`src/rtl/mmio_io_bank.sv`:
```
// mmio_io_bank: memory-mapped I/O register bank between the CPU data port and
// the board I/O. It decodes a word-address window starting at BASE_ADDR:
//   +0                BTN_LEVEL  (RO)   synchronised, debounced button levels
//   +1                BTN_EDGE   (W1C)  sticky rising-edge flags
//   +2 .. +1+NUM_REG  CTRL[i]    (RW)   control registers driving ctrl_out
//   +2+NUM_REG        IRQ_MASK   (RW)   only when MMIO_IRQ_EN is defined
// Reads are combinational. Any address that is not mapped returns mem_rdata.
// Optional feature: define MMIO_IRQ_EN to add IRQ_MASK and a registered irq.
// Without it, irq is tied to 0 and offset +2+NUM_REG is unmapped.
//
// Ports:
//   clk        system clock, rising edge
//   rst_n      asynchronous active-low reset
//   addr       CPU word address            [ADDR_W]
//   mwe        write enable for addr
//   wdata      CPU write data              [32]
//   mem_rdata  data-RAM read data, used for unmapped reads [32]
//   rdata      read data returned to the CPU [32]
//   btn_in     raw asynchronous buttons    [NUM_BTN]
//   ctrl_out   control registers, reg i at [i*REG_W +: REG_W]
//   irq        interrupt request
module mmio_io_bank #(
  parameter int unsigned ADDR_W    = 12,
  parameter int unsigned BASE_ADDR = 1000,
  parameter int unsigned NUM_BTN   = 4,
  parameter int unsigned NUM_REG   = 4,
  parameter int unsigned REG_W     = 4,
  parameter int unsigned DB_CYCLES = 100000
) (
  input  logic                       clk,
  input  logic                       rst_n,
  input  logic [ADDR_W-1:0]          addr,
  input  logic                       mwe,
  input  logic [31:0]                wdata,
  input  logic [31:0]                mem_rdata,
  output logic [31:0]                rdata,
  input  logic [NUM_BTN-1:0]         btn_in,
  output logic [NUM_REG*REG_W-1:0]   ctrl_out,
  output logic                       irq
);

  localparam int unsigned CNT_W = $clog2(DB_CYCLES) + 1;
  localparam logic [CNT_W-1:0] CNT_MAX = CNT_W'(DB_CYCLES - 1);
  localparam logic [31:0] OFF_LEVEL = 32'd0;
  localparam logic [31:0] OFF_EDGE  = 32'd1;
  localparam logic [31:0] OFF_CTRL  = 32'd2;
`ifdef MMIO_IRQ_EN
  localparam logic [31:0] OFF_MASK  = 32'(2 + NUM_REG);
`endif

  // Address decode: offset is only meaningful when addr is at or above the base
  logic [31:0] addr_ext;
  logic [31:0] off;
  logic        in_win;
  logic        hit_level;
  logic        hit_edge;

  assign addr_ext  = 32'(addr);
  assign in_win    = (addr_ext >= 32'(BASE_ADDR));
  assign off       = addr_ext - 32'(BASE_ADDR);
  assign hit_level = in_win && (off == OFF_LEVEL);
  assign hit_edge  = in_win && (off == OFF_EDGE);

`ifdef MMIO_IRQ_EN
  logic hit_mask;
  assign hit_mask = in_win && (off == OFF_MASK);
`endif

  // Parts of wdata above the widest register are intentionally ignored
  logic unused_wdata;
  assign unused_wdata = ^wdata;

  // Two-flop synchroniser; raw btn_in feeds nothing else
  logic [NUM_BTN-1:0] sync1_q;
  logic [NUM_BTN-1:0] sync2_q;

  always_ff @(posedge clk or negedge rst_n) begin
    if (!rst_n) begin
      sync1_q <= '0;
      sync2_q <= '0;
    end else begin
      sync1_q <= btn_in;
      sync2_q <= sync1_q;
    end
  end

  // Per-button debounce: level follows sync only after DB_CYCLES disagreeing cycles
  logic [NUM_BTN-1:0] level;

  for (genvar b = 0; b < NUM_BTN; b++) begin : g_db
    logic [CNT_W-1:0] cnt_q;
    logic             lvl_q;

    always_ff @(posedge clk or negedge rst_n) begin
      if (!rst_n) begin
        cnt_q <= '0;
        lvl_q <= 1'b0;
      end else if (sync2_q[b] == lvl_q) begin
        cnt_q <= '0;
      end else if (cnt_q == CNT_MAX) begin
        cnt_q <= '0;
        lvl_q <= sync2_q[b];
      end else begin
        cnt_q <= cnt_q + CNT_W'(1);
      end
    end

    assign level[b] = lvl_q;
  end

  // Sticky rising-edge flags; a set in the same cycle as a clear wins
  logic [NUM_BTN-1:0] level_d_q;
  logic [NUM_BTN-1:0] flag_q;
  logic [NUM_BTN-1:0] rise;
  logic [NUM_BTN-1:0] edge_clr;

  assign rise     = level & ~level_d_q;
  assign edge_clr = (mwe && hit_edge) ? wdata[NUM_BTN-1:0] : '0;

  always_ff @(posedge clk or negedge rst_n) begin
    if (!rst_n) begin
      level_d_q <= '0;
      flag_q    <= '0;
    end else begin
      level_d_q <= level;
      flag_q    <= (flag_q & ~edge_clr) | rise;
    end
  end

  // Control registers, stored flat in ctrl_out layout
  logic [NUM_REG*REG_W-1:0] ctrl_q;

  always_ff @(posedge clk or negedge rst_n) begin
    if (!rst_n) begin
      ctrl_q <= '0;
    end else if (mwe && in_win) begin
      for (int unsigned i = 0; i < NUM_REG; i++) begin
        if (off == OFF_CTRL + 32'(i)) begin
          ctrl_q[i*REG_W +: REG_W] <= wdata[REG_W-1:0];
        end
      end
    end
  end

  assign ctrl_out = ctrl_q;

`ifdef MMIO_IRQ_EN
  // Interrupt mask and registered interrupt request
  logic [NUM_BTN-1:0] mask_q;
  logic               irq_q;

  always_ff @(posedge clk or negedge rst_n) begin
    if (!rst_n) begin
      mask_q <= '0;
      irq_q  <= 1'b0;
    end else begin
      if (mwe && hit_mask) begin
        mask_q <= wdata[NUM_BTN-1:0];
      end
      irq_q <= |(flag_q & mask_q);
    end
  end

  assign irq = irq_q;
`else
  assign irq = 1'b0;
`endif

  // Zero-latency read mux; unmapped addresses fall through to data RAM
  always_comb begin
    rdata = mem_rdata;
    if (hit_level) begin
      rdata = 32'(level);
    end else if (hit_edge) begin
      rdata = 32'(flag_q);
    end
`ifdef MMIO_IRQ_EN
    else if (hit_mask) begin
      rdata = 32'(mask_q);
    end
`endif
    for (int unsigned i = 0; i < NUM_REG; i++) begin
      if (in_win && (off == OFF_CTRL + 32'(i))) begin
        rdata = 32'(ctrl_q[i*REG_W +: REG_W]);
      end
    end
  end

endmodule

```
`config.mk`:
```
export PLATFORM = ihp-sg13g2
export DESIGN_NAME = mmio_io_bank
export DESIGN_NICKNAME = d
export VERILOG_FILES = /design/src/rtl/mmio_io_bank.sv
export SDC_FILE = /design/constraint.sdc
export NUM_CORES = 1
export LEC_CHECK = 0
export ABC_AREA = 1
export BUFFER_PORTS_ARGS = -buffer_cell sg13g2_buf_4
export CAP_MARGIN = 20
export CORE_MARGIN = 35
export CORE_UTILIZATION = 43
export CTS_CLUSTER_DIAMETER = 50
export DETAILED_ROUTE_END_ITERATION = 10
export MAX_ROUTING_LAYER = Metal4
export PLACE_DENSITY = 0.69
export SYNTH_ARGS = -nofsm -noshare
export SYNTH_HDL_FRONTEND = slang
export SYNTH_SLANG_ARGS = --single-unit
```
`constraint.sdc`:
```
create_clock -name clk -period 2.9 [get_ports clk]
set_input_delay 0.435 -clock clk [delete_from_list [all_inputs] [get_ports clk]]
set_output_delay 0.435 -clock clk [all_outputs]
set_load 0.01 [all_outputs]
```
Word-level counts from Yosys, hierarchy flattened

Index checks and enable logic that the tools add are counted.

Register bits: 108
Bits in latches: 0
Bits in writable memories: 0
ROM bits: 0
Bits of input ports: 83
Output and inout bits: 49
Logic and storage cells: 76
Memories: 0

$add $sub $neg: 5
Multipliers: 0
Divide/modulo/power cells: 0
Order comparisons: 1
Equal/unequal tests: 13
Shift operators: 0
Muxes and demuxes: 15
Bitwise logic cells: 9
Reductions and logical operators: 17

Operators by type and width:

| operator                 | count |
|---|---|
| $mux W32                 | 6 |
| $mux W18                 | 8 |
| $add A18 B1 Y18 const B  | 4 |
| $eq A18 B17 Y1 const B   | 4 |
| $eq A32 B2 Y1 const B    | 2 |
| $eq A32 B3 Y1 const B    | 2 |
| $eq A32 B1 Y1 const B    | 1 |
| $logic_not A32 Y1        | 1 |
| $reduce_and A2 Y1        | 8 |
| $sub A12 B10 Y13 const B | 1 |
| $ge A12 B10 Y1 const B   | 1 |
| $and A4 B4 Y4            | 2 |
| $logic_and A1 B1 Y1      | 8 |
| $not A4 Y4               | 2 |
| $eq A1 B1 Y1             | 4 |
| $mux W4                  | 1 |
| $not A1 Y1               | 4 |
| $or A4 B4 Y4             | 1 |

Longest topological paths before layout

Gate-level depths: netlist of the first run.

Word-level depth: 9
Depth in mapped cells: 15
Mapped depth without buffers: 14

Worst setup path before layout of the first run

Ideal clock, no wire load.

Path kind: input -> output
From: input addr[5]
To: output rdata[11]
Data arrival time: 1499 ps
Data required time: 2465 ps
Slack: 966 ps
Cell stages on the path: 11
Buffers on the path: 3
Path through: nand3_1 a21oi_1 nand2_1 o21ai_1 buf_2 and2_1 nand2_1 nand3_1 buf_1 buf_2 nor3_1

Cells in the longest elaborated chain, start to end: 9
Elaborated cells on any way between the ends: 20
Classes of those cells: add/sub (1); order compare (1); eq/ne (5); mux (6); reduce/logical (7)

Ends and longest elaborated chain:

| element                | line | text |
|---|---|---|
| start, declared        | 32   | `input logic [ADDR_W-1:0] addr,` |
| $sub A12 B10 Y13       | 60   | `assign off = addr_ext - 32'(BASE_ADDR);` |
| $eq A32 B1 Y1          | 62   | `assign hit_edge = in_win && (off == OFF_EDGE);` |
| $logic_and A1 B1 Y1    | 62   |  |
| $mux W32               | 174  | `end else if (hit_edge) begin` |
| $mux W32               | 172  | `if (hit_level) begin` |
| $mux W32 (3 in series) | 183  | `if (in_win && (off == OFF_CTRL + 32'(i))) begin` |
| $mux W32 (*)           | 183  |  |
| end, declared          | 36   | `output logic [31:0] rdata,` |

Every way passes the cells marked *; elsewhere a longest branch is shown, timed or not.

Final worst setup path of the first run

From: input addr[5]
To: output rdata[21]

The elaborated chain is that of the path after synthesis.

==> results_dict.tcl, run 1 <==
set metrics [dict create \
    run_status "complete, but fails checks" \
    violations_in_the_final_reports "max-fanout violations" \
    mean_instance_size_in_the_synthesized_netlist_um2 14.81 \
    cts.clk_slew.worst_paths_ns 0.03 \
    post-cts-setup-buffers 0 \
    rows 39 \
    flip_flop_and_latch_count_after_synthesis 108 \
    final_core_utilization_pct 54.47 \
    cts.htree.levels 4 \
    intPower_mw 2.927 \
    timing.fmax_ghz 0.3972 \
    ctsResizeCount 0 \
    max_cap_violations 0 \
    synthCells 660 \
    layout_commonest_cell "inv_1" \
    drt-initial-drc-count 213 \
    finalSetupTns_ns 0 \
    drc 0 \
    grt_pass1_wl_um 30120 \
    pwr_density_cell_mw_per_mm2 282.8 \
    netSwitchingPower_mw 0.4943 \
    fillers 1224 \
    firstDrtPassIters 4 \
    tightestPinTransition_ns 0.4334 \
    route.detailed.wl_per_inst_um 24.42 \
    synth.cell_area_mm2 0.009776 \
    timing.final.ws_setup_ns 0.3821 \
    setup_viol 0 \
    fp.dieArea_mm2 0.04874 \
    worst_clock_skew_ns 0.004420 \
    post-dp-hpwl_um 15960 \
    clkSinkCount 108 \
    critical_path.max_fanout 8 \
    period_share_pct 86.82 \
    layout-drive-gt1-share_pct 18.19 \
    hold_violations 0 \
    setup.worst_path.end_class "output pin" \
    criticalPathCategory "in -> out" \
    crit_path_start_kind "input pin" \
    flow.area_growth_from_synthesis_pct 23.79 \
    tritoncts.num_buffers 17 \
    clock-root-buffer "buf_8" \
    cts_tree "done" \
    power_frac_comb_pct 4.5 \
    tapCellCount 0 \
    drv_fanout 1 \
    antenna_found_initial 0 \
    die_h_um 220.8 \
    max-vdd-ir-drop_uv 5324 \
    pre_cts_slack_ns 0.3934 \
    first_global_vias 4747 \
    die_x_um 220.8 \
    insertedDiodeCount 0 \
    post_cts_hold_buffer_count 0 \
    cp.required_ns 2.47 \
    seq_area_frac_synth_pct 54.12 \
    fp.coreArea_mm2 0.02222 \
    max-clock-path-buffers 2 \
    design.final.nets 878 \
    period_needed_ns 2.518 \
    synth.lib_cells_used.distinct 25 \
    via_count 4668 \
    ioPinCount 132 \
    totalWireLength_um 19470 \
    initial_utilization_pct 44.00 \
    placement.io_buffers 102 \
    seq_power_share_pct 59.2 \
    critical_path_arrival_ns 2.08 \
    number_of_nets_in_the_synthesized_netlist 743 \
    p_sw_share_pct 14.44 \
    yosysWarningCount 1 \
    route.antenna.remaining_nets 0 \
    worstSkewPairLatency_ns 0.30 \
    holdCritPathClass "reg -> reg" \
    mostFrequentLayoutCells "inv_1 (121), dfrbpq_1 (108), buf_4 (102)" \
    drt-vias-per-instance 5.857 \
    grt_remaining_overflow 0 \
    slew-limit-headroom_pct 82.72 \
    final-max-slew-violation-count 0 \
    pin_count_of_the_biggest_net_entering_global_routing 17 \
    gr-usage-all-layers_pct 7.320 \
    setup_repair_after_global_routing_missed_its_margin "no" \
    share_clk_of_total_power_pct 36.2 \
    gp_routability_congestion 0.7733 \
    p_leak_nw 706.5 \
]
-- critical path, stage by stage --
cell,delay (ns)
buf_4,0.06
nand3_1,0.12
a21oi_1,0.18
nand2_1,0.11
o21ai_1,0.18
nand3_1,0.21
o21ai_1,0.37
buf_1,0.24
nor3_1,0.09
buf_4,0.09
-- sequential cells by signal, indices dropped and copies added, names as in the netlist --
signal and count:
ctrl_out 16, flag_q 4, g_db.cnt_q 72, g_db.lvl_q 4
level_d_q 4, sync1_q 4, sync2_q 4
-- layer usage --
metal / share of wire (%) / up-vias / GRT usage (%) / wire length, um
Metal1: - / 2475 / - / -
Metal2: 51 / 2113 / 12.50 / 9933
Metal3: 47 / 80 / 9.010 / 9197
Metal4: 1.7 / 0 / 0 / 334
Metal5: 0 / - / - / 0
-- per-stage QoR --
stage / instances / hold WS, ns / power, mW / area [um^2]
final: 797 / 0.1915 / 3.422 / 12100
after global routing: 797 / 0.1929 / 3.509 / 12100
after CTS: 797 / 0.1922 / 3.447 / 12100
after detailed placement: 776 / 0.1842 / 2.203 / 11330
after global placement: 776 / 0.1846 / 2.198 / 11330
after floorplan: 660 / 0.1836 / 2.094 / 9776
-- synth_stat cells --
| library cell | n | area, um^2 |
|---|---|---|
| a21o_1 | 1 | 12.70 |
| a21oi_1 | 25 | 226.8 |
| and2_1 | 1 | 9.072 |
| buf_1 | 8 | 58.06 |
| buf_2 | 3 | 27.22 |
| buf_4 | 3 | 43.55 |
| dfrbpq_1 | 108 | 5291 |
| inv_1 | 117 | 636.9 |
| mux2_1 | 3 | 54.43 |
| nand2_1 | 85 | 616.9 |
| nand2_2 | 3 | 32.66 |
| nand2b_1 | 10 | 90.72 |
| nand3_1 | 24 | 217.7 |
| nand4_1 | 15 | 163.3 |
| nor2_1 | 95 | 689.5 |
| nor2_2 | 4 | 43.55 |
| nor2b_1 | 6 | 54.43 |
| nor2b_2 | 4 | 50.80 |
| nor3_1 | 91 | 825.6 |
| nor3_2 | 14 | 228.6 |
| nor4_1 | 4 | 43.55 |
| nor4_2 | 1 | 21.77 |
| o21ai_1 | 30 | 272.2 |
| tielo | 1 | 7.258 |
| xor2_1 | 4 | 58.06 |
-- power groups by stage --
| stage | registers, mW | clock network (mW) | logic [mW] |
|---|---|---|---|
| after floorplan | 2.05 | 0 | 0.0485 |
| after global placement | 2.05 | 0 | 0.153 |
| after detailed placement | 2.05 | 0 | 0.157 |
| after CTS | 2.03 | 1.26 | 0.157 |
| after global routing | 2.03 | 1.31 | 0.171 |
| final | 2.03 | 1.24 | 0.155 |
-- path summary, 6_finish.rpt --
kind | startpoint | end | slack, ns | cells past startpoint
setup / recovery | addr[5] | rdata[21] | 0.38 | 10
hold / removal | sync1_q[2] | sync2_q[2] | 0.19 | 0
setup reg to reg | g_db[1].cnt_q[0] | g_db[1].cnt_q[17] | 1.24 | 10
hold reg to reg | sync1_q[2] | sync2_q[2] | 0.19 | 0
max in group asynchronous | rst_n | g_db[3].cnt_q[15] | 1.76 | 4
min in group asynchronous | rst_n | ctrl_out[2] | 0.36 | 1
-- cells by family after synthesis --
logic type / after synthesis / synth area share (%)
other: 1 / 0.07424
xor gates and xnor gates: 4 / 0.5939
and+or+nand+nor: 357 / 31.59
DFF: 108 / 54.12
AOI/OAI and AO/OA: 56 / 5.234
muxes: 3 / 0.5568
buffers and inverters: 131 / 7.832
-- cell type report --
type,instances,area [um^2],share of cell area [%]
timing repair buffer,130,1684,13.91
clock inverter,4,21.77,0.1799
tie,1,7.258,0.05997
clock buffer,17,749.3,6.192
inverter,117,636.9,5.262
multi-input combinational,420,3712,30.67
sequential,108,5291,43.72
(Power assumes the default switching activity.)
==> run 2, diff against run 1 <==
--- a/config.mk
+++ b/config.mk
@@ -8,12 +8,15 @@
 export ABC_AREA = 1
 export BUFFER_PORTS_ARGS = -buffer_cell sg13g2_buf_4
 export CAP_MARGIN = 20
+export CELL_PAD_IN_SITES_DETAIL_PLACEMENT = 1
+export CELL_PAD_IN_SITES_GLOBAL_PLACEMENT = 2
 export CORE_MARGIN = 35
-export CORE_UTILIZATION = 43
+export CORE_UTILIZATION = 37
 export CTS_CLUSTER_DIAMETER = 50
 export DETAILED_ROUTE_END_ITERATION = 10
 export MAX_ROUTING_LAYER = Metal4
-export PLACE_DENSITY = 0.69
+export PLACE_DENSITY = 0.89
+export SETUP_SLACK_MARGIN = 0.4
 export SYNTH_ARGS = -nofsm -noshare
 export SYNTH_HDL_FRONTEND = slang
 export SYNTH_SLANG_ARGS = --single-unit
==> run 2 against run 1 <==
The flow still finishes with violations (max-fanout violations). Flip-flop and latch count is the same. Clock skew is essentially flat. Wire length grew 13%. Setup slack gained 0.21 ns. Sequential power is essentially flat. Core utilization shrank 7.0 points. Fmax grew 8.9%. Sequential share of layout area shrank 0.42 points. Via count grew 0.36%. First-iteration DRC count shrank 20%. Critical path type unchanged. Largest cell class unchanged.
==> results_dict.tcl, run 2 (synthesis results as in run 1) <==
set metrics [dict create \
    die_x_um 232.5 \
    pre_cts_slack_ns 0.3020 \
    layout_commonest_cell "inv_1" \
    clock-root-buffer "buf_8" \
    mostFrequentLayoutCells "inv_1 (121), dfrbpq_1 (108), buf_4 (103)" \
    hold_slack_ns 0.1930 \
    drv_fanout 1 \
    report.power.total_mw 3.436 \
    fp.coreArea_mm2 0.02576 \
    holdCritPathClass "reg -> reg" \
    tapCellCount 0 \
    final_core_utilization_pct 47.44 \
    max-vdd-ir-drop_uv 6157 \
    worstSkewPairLatency_ns 0.30 \
    rows 42 \
    p_sw_share_pct 14.76 \
    pwr_density_cell_mw_per_mm2 281.2 \
    clkSinkCount 108 \
    max_cap_violations 0 \
    wl_metal4_um 171 \
    postPlaceCellArea_mm2 0.01133 \
    antenna_found_initial 0 \
    seq_power_share_pct 59.0 \
    design.final.nets 890 \
    p_leak_nw 838.3 \
    metal3WireLength_um 9925 \
    worst_clock_skew_ns 0.004635 \
    setup_repair_after_global_routing_missed_its_margin "no" \
    intPower_mw 2.928 \
    period_share_pct 79.72 \
    gr-usage-all-layers_pct 7.422 \
    drt-vias-per-instance 5.791 \
    share_clk_of_total_power_pct 36.4 \
    via_count 4685 \
    route.antenna.remaining_nets 0 \
    die_h_um 232.5 \
    final_cell_count_no_fill 809 \
    timing.fmax_ghz 0.4326 \
    critical_path_arrival_ns 1.88 \
    period_needed_ns 2.312 \
    cp.required_ns 2.47 \
    cts_tree "done" \
    fp.dieArea_mm2 0.05408 \
    grt_pass1_wl_um 34110 \
    placed_cells_incl_taps 776 \
    largest_register_ffs 72 \
    setup.worst_path.end_class "output pin" \
    critical_path.max_fanout 8 \
    setup_viol 0 \
    final-max-slew-violation-count 0 \
    tightestPinTransition_ns 0.3400 \
    placement.io_buffers 102 \
    gp_routability_congestion 0.7513 \
    ioPinCount 132 \
    flow.area_growth_from_synthesis_pct 25.00 \
    violations_in_the_final_reports "max-fanout violations" \
    layout-drive-gt1-share_pct 18.79 \
    hold_violations 0 \
    tritoncts.num_buffers 17 \
    route.detailed.wl_per_inst_um 27.14 \
    first_global_vias 5002 \
    slew-limit-headroom_pct 86.44 \
    max-clock-path-buffers 2 \
    totalWireLength_um 21960 \
    final_area_mm2 0.01222 \
    largest_register "g_db.cnt_q" \
    route.layer.metal2.wl_um 11860 \
    cts.htree.levels 4 \
    drt-initial-drc-count 171 \
    run_status "complete, but fails checks" \
    timing.final.ws_setup_ns 0.5882 \
    firstDrtPassIters 4 \
    cts.clk_slew.worst_paths_ns 0.03 \
    initial_utilization_pct 37.95 \
    criticalPathCategory "in -> out" \
    crit_path_start_kind "input pin" \
    pin_count_of_the_biggest_net_entering_global_routing 17 \
    power_frac_comb_pct 4.6 \
    drc 0 \
    finalSetupTns_ns 0 \
    post-dp-hpwl_um 17970 \
    netSwitchingPower_mw 0.5072 \
    post_cts_hold_buffer_count 0 \
    grt_remaining_overflow 0 \
    insertedDiodeCount 0 \
]
[run 2: worst paths after layout]
check                            startpoint                 to  slack (ns)  depth (start not counted)
max reg2reg                g_db[3].cnt_q[0]  g_db[3].cnt_q[14]        1.19                         10
max in group asynchronous             rst_n  g_db[1].cnt_q[14]        1.77                          4
max                                 addr[5]          rdata[31]        0.59                         12
min                              sync1_q[0]         sync2_q[0]        0.19                          0
min in group asynchronous             rst_n       ctrl_out[14]        0.34                          1
min reg2reg                      sync1_q[0]         sync2_q[0]        0.19                          0
[run 2: layout make-up]
| type | count | area, um^2 |
|---|---|---|
| clock inverter | 4 | 21.77 |
| inverter | 117 | 636.9 |
| tie | 1 | 7.258 |
| timing repair buffer | 142 | 1784 |
| multi-input combinational | 420 | 3730 |
| sequential | 108 | 5291 |
| clock buffer | 17 | 749.3 |
| fill | 1793 | 13540 |
[run 2: power groups by stage]
stage	Sequential, mW	Combinational (mW)	Clock [mW]
2_1_floorplan	2.05	0.0485	0
3_3_place_gp	2.04	0.155	0
3_5_place_dp	2.05	0.160	0
4_1_cts	2.03	0.161	1.28
5_1_grt	2.03	0.175	1.33
6_report	2.03	0.159	1.25
[run 2: routing by layer]
metal,part of all wire [%],vias up,track usage [%]
Metal1,-,2508,-
Metal3,45,37,8.649
Metal5,0,-,-
Metal4,0.78,0,0
Metal2,54,2140,13.31
[run 2: repair_timing]
action,4_1_cts,5_1_grt
gates resized for setup,0,4
cloned,0,0
setup buffers,3,9
pin swaps,2,5
setup endpoints to repair,18,32
[run 2: critical path, stage by stage]
cell      delay, ns
buf_4          0.06
nand3_1        0.13
nand2b_1       0.18
nand2b_2       0.18
nor4_1         0.14
buf_1          0.16
inv_1          0.07
o21ai_1        0.04
buf_2          0.13
buf_1          0.17
nor3_1         0.09
buf_4          0.09
